**src/rtl/ether_pkg.sv**
```systemverilog
// Shared definitions for the Ethernet-side byte-stream blocks:
// the frame-reader state encoding and the default payload limit.
package ether_pkg;

  typedef enum logic [1:0] {
    LEN_HI  = 2'd0,
    LEN_LO  = 2'd1,
    PAYLOAD = 2'd2,
    DISCARD = 2'd3
  } state_e;

  localparam int MAX_LEN_DEFAULT = 1472;

endpackage

```
**src/rtl/fifo_frame_reader_if.sv**
```systemverilog
// Byte-FIFO read side plus AXI-Stream master side of the frame reader.
// master = the reader itself, slave = the environment around it.
interface fifo_frame_reader_if;

  logic [7:0] fifo_dout;
  logic       fifo_empty;
  logic       fifo_rd_en;
  logic [7:0] m_axis_tdata;
  logic       m_axis_tvalid;
  logic       m_axis_tready;
  logic       m_axis_tlast;

  modport master (
    input  fifo_dout, fifo_empty, m_axis_tready,
    output fifo_rd_en, m_axis_tdata, m_axis_tvalid, m_axis_tlast
  );

  modport slave (
    output fifo_dout, fifo_empty, m_axis_tready,
    input  fifo_rd_en, m_axis_tdata, m_axis_tvalid, m_axis_tlast
  );

endinterface

```
**src/rtl/fifo_frame_reader.sv**
```systemverilog
// Splits a length-prefixed byte stream from an FWFT FIFO into AXI-Stream frames;
// oversize records are drained silently and counted in err_cnt.
module fifo_frame_reader
  import ether_pkg::*;
#(
  parameter int MAX_LEN   = MAX_LEN_DEFAULT,
  parameter int LEN_WIDTH = 16
) (
  input  logic                clk,
  input  logic                rst,
  fifo_frame_reader_if.master bus,
  output logic                busy,
  output logic [7:0]          err_cnt
);

  state_e               state_q, state_d;
  logic [7:0]           len_hi_q, len_hi_d;
  logic [LEN_WIDTH-1:0] rem_q, rem_d;
  logic [LEN_WIDTH-1:0] len_l;
  logic [7:0]           tdata_q, tdata_d;
  logic                 tvalid_q, tvalid_d;
  logic                 tlast_q, tlast_d;
  logic [7:0]           err_q, err_d;
  logic                 pop;
  logic                 rem_one;

  function automatic logic [7:0] sat_inc8(input logic [7:0] v);
    return (v == 8'hFF) ? v : v + 8'd1;
  endfunction

  assign len_l   = LEN_WIDTH'({len_hi_q, bus.fifo_dout});
  assign rem_one = (rem_q == LEN_WIDTH'(1));

  always_comb begin
    state_d  = state_q;
    len_hi_d = len_hi_q;
    rem_d    = rem_q;
    tdata_d  = tdata_q;
    tvalid_d = tvalid_q;
    tlast_d  = tlast_q;
    err_d    = err_q;
    pop      = 1'b0;

    // A completed handshake empties the output register unless refilled below.
    if (tvalid_q && bus.m_axis_tready) begin
      tvalid_d = 1'b0;
      tlast_d  = 1'b0;
    end

    case (state_q)
      LEN_HI: begin
        pop = ~bus.fifo_empty;
        if (pop) begin
          len_hi_d = bus.fifo_dout;
          state_d  = LEN_LO;
        end
      end
      LEN_LO: begin
        pop = ~bus.fifo_empty;
        if (pop) begin
          rem_d = len_l;
          if (len_l == '0) begin
            state_d = LEN_HI;
          end else if (len_l > LEN_WIDTH'(MAX_LEN)) begin
            state_d = DISCARD;
            err_d   = sat_inc8(err_q);
          end else begin
            state_d = PAYLOAD;
          end
        end
      end
      PAYLOAD: begin
        pop = ~bus.fifo_empty & (~tvalid_q | bus.m_axis_tready);
        if (pop) begin
          tdata_d  = bus.fifo_dout;
          tvalid_d = 1'b1;
          tlast_d  = rem_one;
          rem_d    = rem_q - LEN_WIDTH'(1);
          if (rem_one) state_d = LEN_HI;
        end
      end
      DISCARD: begin
        pop = ~bus.fifo_empty;
        if (pop) begin
          rem_d = rem_q - LEN_WIDTH'(1);
          if (rem_one) state_d = LEN_HI;
        end
      end
      default: state_d = LEN_HI;
    endcase
  end

  always_ff @(posedge clk) begin
    if (rst) begin
      state_q  <= LEN_HI;
      len_hi_q <= '0;
      rem_q    <= '0;
      tdata_q  <= '0;
      tvalid_q <= 1'b0;
      tlast_q  <= 1'b0;
      err_q    <= '0;
    end else begin
      state_q  <= state_d;
      len_hi_q <= len_hi_d;
      rem_q    <= rem_d;
      tdata_q  <= tdata_d;
      tvalid_q <= tvalid_d;
      tlast_q  <= tlast_d;
      err_q    <= err_d;
    end
  end

  assign bus.fifo_rd_en    = pop & ~rst;
  assign bus.m_axis_tdata  = tdata_q;
  assign bus.m_axis_tvalid = tvalid_q;
  assign bus.m_axis_tlast  = tlast_q;
  assign busy              = (state_q != LEN_HI);
  assign err_cnt           = err_q;

endmodule

```
**src/flat_wrapper.sv**
```systemverilog
// flat-port wrapper written by rule: the top's interface ports become plain ports
module fifo_frame_reader_flat import ether_pkg::*;
#(
  parameter int MAX_LEN   = MAX_LEN_DEFAULT,
  parameter int LEN_WIDTH = 16
)
  (clk, rst, busy, err_cnt, bus_fifo_dout, bus_fifo_empty, bus_m_axis_tready, bus_fifo_rd_en, bus_m_axis_tdata, bus_m_axis_tvalid, bus_m_axis_tlast);
  fifo_frame_reader_if bus_i ();
  input  logic clk;
  input  logic rst;
  output logic busy;
  output logic [7:0] err_cnt;
  input wire logic [$bits(bus_i.fifo_dout)-1:0] bus_fifo_dout;
  input wire logic [$bits(bus_i.fifo_empty)-1:0] bus_fifo_empty;
  input wire logic [$bits(bus_i.m_axis_tready)-1:0] bus_m_axis_tready;
  output wire logic [$bits(bus_i.fifo_rd_en)-1:0] bus_fifo_rd_en;
  output wire logic [$bits(bus_i.m_axis_tdata)-1:0] bus_m_axis_tdata;
  output wire logic [$bits(bus_i.m_axis_tvalid)-1:0] bus_m_axis_tvalid;
  output wire logic [$bits(bus_i.m_axis_tlast)-1:0] bus_m_axis_tlast;
  assign bus_i.fifo_dout = bus_fifo_dout;
  assign bus_i.fifo_empty = bus_fifo_empty;
  assign bus_i.m_axis_tready = bus_m_axis_tready;
  assign bus_fifo_rd_en = bus_i.fifo_rd_en;
  assign bus_m_axis_tdata = bus_i.m_axis_tdata;
  assign bus_m_axis_tvalid = bus_i.m_axis_tvalid;
  assign bus_m_axis_tlast = bus_i.m_axis_tlast;
  fifo_frame_reader #(.MAX_LEN(MAX_LEN), .LEN_WIDTH(LEN_WIDTH)) u_core (.clk(clk), .rst(rst), .bus(bus_i), .busy(busy), .err_cnt(err_cnt));
endmodule
```
**config.mk**
```make
export PLATFORM = ihp-sg13g2
export DESIGN_NAME = fifo_frame_reader_flat
export DESIGN_NICKNAME = d
export VERILOG_FILES = /design/src/rtl/ether_pkg.sv /design/src/rtl/fifo_frame_reader_if.sv /design/src/rtl/fifo_frame_reader.sv /design/src/flat_wrapper.sv
export SDC_FILE = /design/constraint.sdc
export NUM_CORES = 1
export LEC_CHECK = 0
export BUFFER_PORTS_ARGS = -buffer_cell sg13g2_buf_2
export CORE_MARGIN = 24
export CORE_UTILIZATION = 63
export CTS_CLUSTER_SIZE = 5
export DETAILED_ROUTE_END_ITERATION = 8
export GPL_TIMING_DRIVEN = 1
export MAX_ROUTING_LAYER = Metal4
export PLACE_DENSITY = 0.87
export SYNTH_ARGS = -nofsm -noshare
export SYNTH_HDL_FRONTEND = slang
export SYNTH_SLANG_ARGS = --single-unit
```
**constraint.sdc**
```tcl
create_clock -name clk -period 2.6 [get_ports clk]
set_clock_uncertainty 0.15 [all_clocks]
set_input_delay 0.26 -clock clk [delete_from_list [all_inputs] [get_ports clk]]
set_output_delay 0.26 -clock clk [all_outputs]
set_load 0.03 [all_outputs]
```
* Yosys cells after proc, flatten, opt, wreduce, memory -nomap -nowiden
Index checks and enable logic that the tools add are counted.
** Operators by class
- Multiplexer cells :: 19
- Divide/modulo/power cells :: 0
- Reductions and logical operators :: 11
- Multiply operators :: 0
- Shifts and indexed selects :: 0
- Add/subtract/negate cells :: 2
- Equality and inequality tests :: 9
- Bitwise logic cells :: 8
- Magnitude comparators :: 1
** Operators with widths (count)
- 16-bit 2-to-1 mux :: 3
- 16-bit case mux with 3 select lines :: 1
- 16-bit by 1-bit == test with 1-bit output, second input constant :: 1
- 16-bit by 11-bit > comparator with 1-bit output, second input constant :: 1
- 16-bit zero test :: 1
- 16-bit by 1-bit subtractor with 16-bit output, second input constant :: 1
- 2-bit 2-to-1 mux :: 6
- 8-bit by 1-bit adder with 8-bit output, second input constant :: 1
- 8-bit == test, second input constant :: 1
- 2-bit case mux with 4 select lines :: 1
- 4-bit AND reduction :: 2
- 1-bit 2-to-1 mux :: 7
- 2-bit inequality test, second input constant :: 3
- 1-bit inverter :: 5
- 5-bit AND reduction :: 1
- 2-bit == test, second input constant :: 2
- 2-bit AND reduction :: 2
- 3-bit nonzero test :: 1
- 3-bit OR reduction :: 1
- 1-bit bitwise AND :: 2
- 2-bit by 1-bit == test with 1-bit output, second input constant :: 1
- 2-bit zero test :: 1
- 2-bit by 1-bit inequality test with 1-bit output, second input constant :: 1
- 1-bit case mux with 2 select lines :: 1
- other kinds (3) :: 3
** Word-level totals
- Memory bits (writable) :: 0
- Memories :: 0
- Latch bits :: 0
- Flip-flop bits (word level) :: 44
- ROM bits :: 0
- Output and inout port bits :: 20

* Depth between registers and ports, before layout
Gate-level depths: netlist (run 1).
- Depth after elaboration :: 5
- Depth in mapped cells :: 7
- Mapped depth without buffers :: 5

* Worst setup path before layout (run 1)
No wires, ideal clock.
- Path type :: reg2reg
- Start :: register u_core.err_q[0] (netlist: u_core.err_cnt[0])
- End :: register u_core.err_q[5] (netlist: u_core.err_cnt[5])
- Arrival :: 1090 ps
- Library setup time :: 122 ps
- Cell stages (with the launch flop) :: 7
- Path buffers :: 1
- Path slack :: 1238 ps
- Data required time :: 2328 ps
- Cells stage by stage :: dfrbpq_1 and4_1 and4_1 a221oi_1 buf_2 nand3_1 mux2_1
** On the way
- Word-level cells in the longest chain between the ends :: 3
- Elaborated cells between the ends (all ways) :: 4
- Those cells by class :: add/sub: 1; eq/ne: 1; bitwise: 1; reduce/logical: 1
** RTL lines
- from (decl) :: RTL line fifo_frame_reader.sv:23 : logic [7:0] err_q, err_d;
- from (signal assigned) :: RTL line fifo_frame_reader.sv:109 : err_q <= err_d;
- branches (longest 3 deep; another with 8-bit by 1-bit adder with 8-bit output)
Several ways; the timed one is not identified.
A chain may end at the register's enable or synchronous reset.

* Worst setup path after layout (run 1)
- Start :: register u_core.state_q[1]
- End :: register u_core.err_q[3] (netlist: u_core.err_cnt[3])
** On the way
- Word-level cells in the longest chain between the ends :: 2
** RTL lines
- from (decl) :: RTL line fifo_frame_reader.sv:16 : state_e state_q, state_d;
- from (signal assigned) :: RTL line fifo_frame_reader.sv:103 : state_q <= state_d;
- 2-bit by 1-bit == test with 1-bit output :: RTL line fifo_frame_reader.sv:50 : case (state_q)
- 5-bit AND reduction (no source line)
Every way passes these cells.

==> impl_metrics.toml, run 1 <==
[cells_and_area]
final_cell_mix = "a21oi_1, dfrbpq_1, tiehi, nand2_1, buf_2"
post-route-util_pct = 77.76
drive_gt1_share_pct = 12.14
synthToLayoutAreaGrowth_pct = 15.14
n_antenna_cell = 0
final_area_um2 = 5215
nets = 389

[logic_synthesis]
synthDistinctLibCells = 33
ys_ff_latch = 44
ys_warn_count = 1
netlist_area_um2 = 4529
syn_avg_cell_area_um2 = 15.51
seq_area_frac_synth_pct = 47.60
synthCells = 292

[routing]
viasPerCell = 6.071
drtIter0Drc = 220
wl_metal2_um = 4543
drc = 0
num_vias = 2301
drt-total-wl_um = 8677
wl_metal4_um = 411
post_drt_wl_per_cell_um = 22.89
wl_metal3_um = 3722
drt.antenna.violating_nets = 0
dr.pass1.iters = 4

[global_routing]
grt_remaining_overflow = 0
grt_first_pass_wirelength_um = 14270
grt_use_total_pct = 9.655
grt_max_degree = 9
antenna_found_initial = 0
grt_pass1_vias = 2350

[die]
ios = 32
core_area_um2 = 6706
dieHeight_um = 132.8
dieArea_um2 = 17630
start_util_pct = 67.53
row_count = 21
num_tap_cells = 0
die_w_um = 132.8

[placed_design]
gp_congestion = 0.6036
port_buffers = 31
place_hpwl_um = 6853
post_dp_cell_area_um2 = 5062

[setup_path]
cp_data_required_time_ps = 2550
crit_arrival_ps = 1520
regToRegSetupSlack_ps = 1030
start_kind = "flip-flop"
critical_path_class = "reg2reg"
r2r-start = "u_core.state_q[1]"
cp-end-kind = "flip-flop"
cp_max_fo = 8
crit_start = "u_core.state_q[1]"

[clock_tree]
cts_buffers = 9
cts_setup_buffers = 0
htreeDepth = 3
clk_path_buf_depth = 2
postCtsHoldBufs = 0
cts_sinks = 44
cts_tree = "built"
cts_root_buffer = "buf_4"
clock_latency_ps = 230
clk_pin_slew_ps = 50
post_cts_resized = 0

[hold_path]
worstHoldStart = "rst"
hold_class = "in2reg"

[power]
pwr-share-comb_pct = 15.5
seqPwrFrac_pct = 65.7
switching_share_pct = 21.16
cellPowerDensity_nw_per_um2 = 288.4
irDropWorstVdd_mv = 2.030
pwr-share-clk_pct = 18.8
switchingPower_uw = 318.2
leakagePower_uw = 0.1113
internal-power_uw = 1185

[timing]
slew_headroom_pct = 85.12
worstMarginPinSlew_ps = 373.1
fin_crit_sh_pct = 60.48
finalHoldViolations = 0
setup-tns-final_ps = 0
rsz0062_at_grt = "no"
fin_crit_ps = 1573
drv_slew = 0
timing.fmax_mhz = 635.9
setup_viol = 0
drv_fanout = 0

[flow_run]
drv_cap = 0

[run_status]
status = "completed"
==> cell families (layout without fill, tap and decap cells) <==
group / after synthesis / count (layout) / share of synthesized area, %
other cells: 1 / 44 / 0.1603
flops: 44 / 44 / 47.60
compound gates: 87 / 87 / 18.90
simple gates: 127 / 127 / 26.04
buf+inv: 28 / 72 / 5.369
mux: 4 / 4 / 1.603
xor+xnor: 1 / 1 / 0.3205
==> sequential cells by signal (all words and copies together) (netlist names) <==
| name | count |
|---|---|
| u_core.state_q | 2 |
| u_core.err_cnt | 8 |
| u_core.len_hi_q | 8 |
| u_core.bus.m_axis_tdata | 8 |
| u_core.bus.m_axis_tlast | 1 |
| u_core.rem_q | 16 |
| u_core.bus.m_axis_tvalid | 1 |
==> metrics by stage <==
step                      worst slack, ps  hold WS (ps)  power (µW)  cells
final                                1027         51.99        1504    379
after global routing                926.2         40.83        1565    379
after CTS                            1061         48.06        1505    379
after detailed placement             1064         143.7        1228    366
after global placement               1103         135.4        1222    366
after floorplan                      1238         137.5        1174    335
==> power by group through the flow <==
stage                     combinational (µW)  clock [µW]  sequential [µW]
final                                    233         283              988
after global routing                     257         317              991
after CTS                                229         288              988
after detailed placement                 227           0             1000
after global placement                   223           0              999
after floorplan                          176           0              998
==> cell type report <==
| class | count | area (µm²) |
|---|---|---|
| multi-input combinational | 219 | 2123 |
| tie | 44 | 319.3 |
| inverter | 11 | 59.88 |
| clock buffer | 9 | 130.6 |
| fill | 324 | 1491 |
| sequential | 44 | 2156 |
| clock inverter | 4 | 21.77 |
| timing repair buffer | 48 | 404.6 |
==> path summary, 6_finish.rpt <==
check / depth (start not counted) / to
setup / recovery: 7 / u_core.err_cnt[3]
setup reg to reg: 7 / u_core.err_cnt[3]
hold reg to reg: 2 / u_core.bus.m_axis_tdata[6]
hold / removal: 2 / u_core.err_cnt[4]
==> synthesized netlist by cell type (all sizes together) <==
cell | instances | area, µm²
a21oi | 44 | 399.2
nand4 | 3 | 32.66
buf | 17 | 183.3
and4 | 6 | 88.91
xnor2 | 1 | 14.52
nor4 | 5 | 87.09
inv | 11 | 59.88
nor2b | 7 | 63.50
mux2 | 4 | 72.58
a22oi | 12 | 130.2
nor3 | 7 | 63.50
and2 | 11 | 99.79
a221oi | 3 | 43.55
a21o | 8 | 101.6
nand3b | 1 | 12.70
o21ai | 20 | 181.4
dfrbpq | 44 | 2156
and3 | 2 | 25.40
nand2b | 4 | 36.29
nand3 | 9 | 81.65
or3 | 3 | 38.10
nand2 | 43 | 312.1
or4 | 5 | 74.39
or2 | 4 | 36.29
nor2 | 17 | 127.0
tiehi | 1 | 7.258
==> metal layers <==
metal	share of wire [%]	vias up	track usage, %
Metal5	0	-	-
Metal4	4.7	0	0.1567
Metal3	43	74	10.83
Metal2	52	1035	17.62
Metal1	-	1192	-
==> critical path: stages, from the launching register on <==
cell and delay, ps:
dfrbpq_1 200, buf_1 160, nor2_2 120, nand2_1 200
a221oi_1 190, buf_1 210, nand3_1 130, a21oi_1 90
Power figures use the tool's default switching activity.
==> run 2, diff against run 1 <==
--- a/config.mk
+++ b/config.mk
@@ -7,12 +7,12 @@
 export LEC_CHECK = 0
 export BUFFER_PORTS_ARGS = -buffer_cell sg13g2_buf_2
 export CORE_MARGIN = 24
-export CORE_UTILIZATION = 63
+export CORE_UTILIZATION = 53
 export CTS_CLUSTER_SIZE = 5
 export DETAILED_ROUTE_END_ITERATION = 8
 export GPL_TIMING_DRIVEN = 1
 export MAX_ROUTING_LAYER = Metal4
-export PLACE_DENSITY = 0.87
+export PLACE_DENSITY = 0.78
 export SYNTH_ARGS = -nofsm -noshare
 export SYNTH_HDL_FRONTEND = slang
 export SYNTH_SLANG_ARGS = --single-unit
==> constraint.sdc (replaced) <==
create_clock -name clk -period 1.4 [get_ports clk]
set_clock_uncertainty 0.15 [all_clocks]
set_input_delay 0.14 -clock clk [delete_from_list [all_inputs] [get_ports clk]]
set_output_delay 0.14 -clock clk [all_outputs]
set_load 0.03 [all_outputs]
==> run 2 against run 1 <==
Effect of this change: setup slack got worse by 970 ps; fmax increased by 17%; hold slack got worse by 22 ps; critical path depth unchanged; die area increased by 12%; via count increased by 4.9%; first-iteration DRC count decreased by 20%; flip-flop and latch count unchanged; highest routed layer unchanged; sequential power increased by 85%; cell count increased by 11%; core utilization decreased by 7.9 points.
==> impl_metrics.toml, run 2 (same netlist as run 1, synthesis figures left out) <==
[routing]
post_drt_wl_per_cell_um = 22.60
wl_metal3_um = 3978
drt-total-wl_um = 9491
viasPerCell = 5.748
drt.antenna.violating_nets = 0
drc = 0
num_vias = 2414
wl_metal2_um = 4927
wl_metal4_um = 585
dr.pass1.iters = 4
drtIter0Drc = 177

[cells_and_area]
n_antenna_cell = 0
final_area_um2 = 5596
synthToLayoutAreaGrowth_pct = 23.56
layout_commonest_cell = "buf_1"
largest_reg_flops = 16
final_cells = 420
post-route-util_pct = 69.84
final_cell_mix = "buf_1, tiehi, a21oi_1, nand2_1, dfrbpq_1"
regMostFlops = "u_core.rem_q"
multiInputGateArea_um2 = 2141
drive_gt1_share_pct = 13.57
nets = 430
fill_cells = 422
register_area_um2 = 2161

[die]
core_area_um2 = 8012
ios = 32
dieArea_um2 = 19720
num_tap_cells = 0
start_util_pct = 56.52
dieHeight_um = 140.4
die_w_um = 140.4
row_count = 23

[placed_design]
place_inst = 393
port_buffers = 31
post_dp_cell_area_um2 = 5262
place_hpwl_um = 7605
gp_congestion = 0.6085

[setup_path]
reg2reg_depth = 7
cp_data_required_time_ps = 1370
rr_endpoint = "u_core.err_cnt[5]"
critical_path_class = "reg2reg"
regToRegSetupSlack_ps = 60
crit_arrival_ps = 1310
r2r-start = "u_core.err_cnt[2]"
cp_max_fo = 7
cp-end-kind = "flip-flop"
start_kind = "flip-flop"

[timing]
fin_crit_sh_pct = 96.04
worstMarginPinSlew_ps = 241.0
fin_crit_ps = 1345
slew_headroom_pct = 90.39
finalHoldViolations = 0
drv_slew = 0
timing.fmax_mhz = 743.7
drv_fanout = 0
setup_viol = 0

[clock_tree]
cts_sinks = 44
htreeDepth = 3
clock_latency_ps = 230
cts_tree = "built"
cts_buffers = 9
clk_pin_slew_ps = 40
clk_path_buf_depth = 2
cts_root_buffer = "buf_4"

[power]
switching_share_pct = 21.16
cellPowerDensity_nw_per_um2 = 509.5
p_total_uw = 2851
irDropWorstVdd_mv = 4.612
pwr-share-comb_pct = 17.4
internal-power_uw = 2248
pwr-share-clk_pct = 18.3
seqPwrFrac_pct = 64.3
leakagePower_uw = 0.1725
switchingPower_uw = 603.3

[hold_path]
whs_endpoint = "u_core.rem_q[3]"
hold_class = "in2reg"
whs_path_depth = 3
worstHoldStart = "bus_fifo_dout[3]"

[global_routing]
antenna_found_initial = 0
grt_use_total_pct = 9.519
grt_max_degree = 9
grt_pass1_vias = 2446
grt_first_pass_wirelength_um = 15250
grt_remaining_overflow = 0

[flow_run]
drv_cap = 0

[run_status]
status = "completed"
[run 2: cell type report]
cell class              count  area share [%]
clock buffers               9           2.335
clock inverters             4          0.3891
inverters                  11           1.070
multi-input cells         219           38.26
flip-flops and latches     44           38.62
tie cells                  44           5.707
repair buffers             89           13.62
[run 2: worst max-delay path by stage]
stage	end	from	slack (ps)
after floorplan	u_core.err_cnt[5]	u_core.err_cnt[0]	40
after global placement	u_core.err_cnt[0]	bus_fifo_dout[1]	110
after detailed placement	u_core.bus.m_axis_tlast	u_core.rem_q[5]	60
after CTS	u_core.err_cnt[2]	bus_fifo_dout[5]	10
after global routing	u_core.bus.m_axis_tlast	u_core.rem_q[5]	-10
final	u_core.err_cnt[5]	u_core.err_cnt[2]	60
[run 2: power groups by stage]
stage               logic, µW  registers [µW]  clock network, µW
CTS                       472            1830                545
global route              551            1840                593
finish                    497            1830                521
global placement          446            1850                  0
detailed placement        461            1850                  0
floorplan                 327            1850                  0
[run 2: what timing repair did]
item / 4_1_cts / 5_1_grt
gates resized for setup: 0 / 10
hold endpoints to repair: 10 / 1
hold buffers: 5 / 1
endpoints found under the setup margin: 0 / 12
setup buffers: 0 / 9
[run 2: metrics by stage]
step	hold slack (ps)	TNS [ps]	setup slack [ps]
floorplan	95.76	0	38.04
global placement	134.8	0	109.5
detailed placement	142.4	0	64.80
CTS	5.107	0	12.97
global route	21.59	-10.55	-10.55
finish	29.50	0	55.44
[run 2: critical path, cell delays in order, from the launching register on]
cell and delay [ps]:
dfrbpq_1 220, and4_1 190, and4_1 180, a221oi_1 70, buf_2 130, buf_1 80
nand3_1 50, mux2_1 160
[run 2: per-layer routing]
metal   GRT usage (%)  part of all wire, %
Metal5              -                    0
Metal4         0.3521                  6.2
Metal3          10.38                   42
Metal2          17.56                   52
==> run 3, diff against run 2 <==
--- a/config.mk
+++ b/config.mk
@@ -13,6 +13,7 @@
 export GPL_TIMING_DRIVEN = 1
 export MAX_ROUTING_LAYER = Metal4
 export PLACE_DENSITY = 0.78
+export RECOVER_POWER = 25
 export SYNTH_ARGS = -nofsm -noshare
 export SYNTH_HDL_FRONTEND = slang
 export SYNTH_SLANG_ARGS = --single-unit
==> run 3 against run 2 <==
Effect of this change: die area stayed put; via count grew 0.33%; flip-flop and latch count unchanged; sequential share of layout area rose by 0.19 points; critical path type unchanged; core utilization down 0.34 points; critical path depth unchanged; critical endpoint unchanged; wire length is essentially flat; sequential power about the same; clock-buffer cell count is the same.
==> impl_metrics.toml, run 3 (same netlist as run 1, synthesis figures left out) <==
[cells_and_area]
drive_gt1_share_pct = 10.00
n_antenna_cell = 0
final_area_um2 = 5568
nets = 430
synthToLayoutAreaGrowth_pct = 22.96
register_area_um2 = 2161
layout_commonest_cell = "buf_1"
largest_reg_flops = 16
regMostFlops = "u_core.rem_q"
final_cell_mix = "buf_1, tiehi, a21oi_1, nand2_1, dfrbpq_1"
final_cells = 420
multiInputGateArea_um2 = 2141
fill_cells = 425

[setup_path]
cp_data_required_time_ps = 1370
crit_arrival_ps = 1310
max_stage_delay_ps = 220
cp_cell_sequence = "and4_1 -> and4_1 -> a221oi_1 -> buf_2 -> buf_1 -> nand3_1 -> mux2_1"
crit_buf_inv = 2
cp-end-kind = "flip-flop"
crit_path_top_delay_cell = "dfrbpq_1"
cp_max_fo = 7
critical_path.most_common_cell = "and4_1"
reg2reg_depth = 7
critical_path_class = "reg2reg"
r2r-start = "u_core.err_cnt[2]"
start_kind = "flip-flop"
path_delay_family = "simple AND/OR/NAND/NOR gates"
rr_endpoint = "u_core.err_cnt[5]"
regToRegSetupSlack_ps = 60

[timing]
setup_viol = 0
setup-tns-final_ps = 0
fin_crit_sh_pct = 95.78
finalHoldViolations = 0
holdWs_ps = 28.46
fin_crit_ps = 1341
drv_slew = 0
slew_headroom_pct = 90.51
worstMarginPinSlew_ps = 237.9
layout_setup_ws_ps = 59.06
drv_fanout = 0
timing.fmax_mhz = 745.7

[placed_design]
pre_cts_ws_ps = 64.80
post_dp_cell_area_um2 = 5262
place_inst = 393
gp_congestion = 0.6085
place_hpwl_um = 7605
port_buffers = 31

[routing]
drtIter0Drc = 181
drt-total-wl_um = 9495
num_vias = 2422
wl_metal3_um = 4022
dr.pass1.iters = 4
drc = 0
wl_metal2_um = 4872
viasPerCell = 5.767
post_drt_wl_per_cell_um = 22.61
wl_metal4_um = 600
drt.antenna.violating_nets = 0

[clock_tree]
cts_sinks = 44
htreeDepth = 3
cts_root_buffer = "buf_4"
cts_buffers = 9
clock_latency_ps = 230
clk_pin_slew_ps = 40
clk_path_buf_depth = 2
cts_tree = "built"

[die]
core_area_um2 = 8012
row_count = 23
die_w_um = 140.4
dieHeight_um = 140.4
start_util_pct = 56.52
dieArea_um2 = 19720
num_tap_cells = 0
ios = 32

[global_routing]
grt_use_total_pct = 9.519
antenna_found_initial = 0
grt_first_pass_wirelength_um = 15250
grt_remaining_overflow = 0
grt_pass1_vias = 2446
grt_max_degree = 9

[hold_path]
whs_path_depth = 3
worstHoldStart = "bus_fifo_dout[3]"
hold_class = "in2reg"
whs_endpoint = "u_core.rem_q[3]"

[power]
leakagePower_uw = 0.1720
cellPowerDensity_nw_per_um2 = 512.0
irDropWorstVdd_mv = 4.709

[flow_run]
drv_cap = 0

[run_status]
status = "completed"
[run 3: cell types whose count changed in the layout (fill, tap and decap cells not counted)]
cell   previous run  this run
buf_2            35        20
buf_1            48        63
[run 3: worst max-delay path by stage]
stage	startpoint	to	cells past startpoint	slack, ps
global placement	bus_fifo_dout[1]	u_core.err_cnt[0]	8	110
floorplan	u_core.err_cnt[0]	u_core.err_cnt[5]	6	40
finish	u_core.err_cnt[2]	u_core.err_cnt[5]	7	60
detailed placement	u_core.rem_q[5]	u_core.bus.m_axis_tlast	5	60
global route	u_core.rem_q[5]	u_core.bus.m_axis_tlast	6	-10
CTS	bus_fifo_dout[5]	u_core.err_cnt[2]	9	10
[run 3: what timing repair did]
item                                    CTS  global route
endpoints found under the setup margin    0            12
endpoints found under the hold margin    10             1
hold buffers                              5             1
setup buffers                             0             9
resized for setup                         0            10
[run 3: power by group]
group | switching (µW) | internal (µW)
Clock | 278 | 245
Combinational | 285 | 210
Sequential | 41.3 | 1790
Total | 605 | 2250
[run 3: layer usage]
layer	global-route usage, %	share of wire, %	vias up
Metal5	-	0	-
Metal4	0.3521	6.3	0
Metal3	10.38	42	71
Metal2	17.56	51	1069
Metal1	-	-	1282
[run 3: tightest hold or removal path, delay by kind of cell]
family          cells  cell delay, ps
buf+inv             1              80
compound gates      2             150
[run 3: stage by stage]
step | utilization (%) | power [µW]
after floorplan | - | 2180
after global placement | 65.67 | 2297
after CTS | 68.59 | 2847
after detailed placement | 65.67 | 2314
final | 69.50 | 2851
after global routing | 69.50 | 2978
[run 3: final cells by class]
class / count / area share (%)
sequential: 44 / 38.81
multi-input combinational: 219 / 38.45
timing repair buffer: 89 / 13.20
tie: 44 / 5.735
clock buffer: 9 / 2.346
inverter: 11 / 1.075
clock inverter: 4 / 0.3910
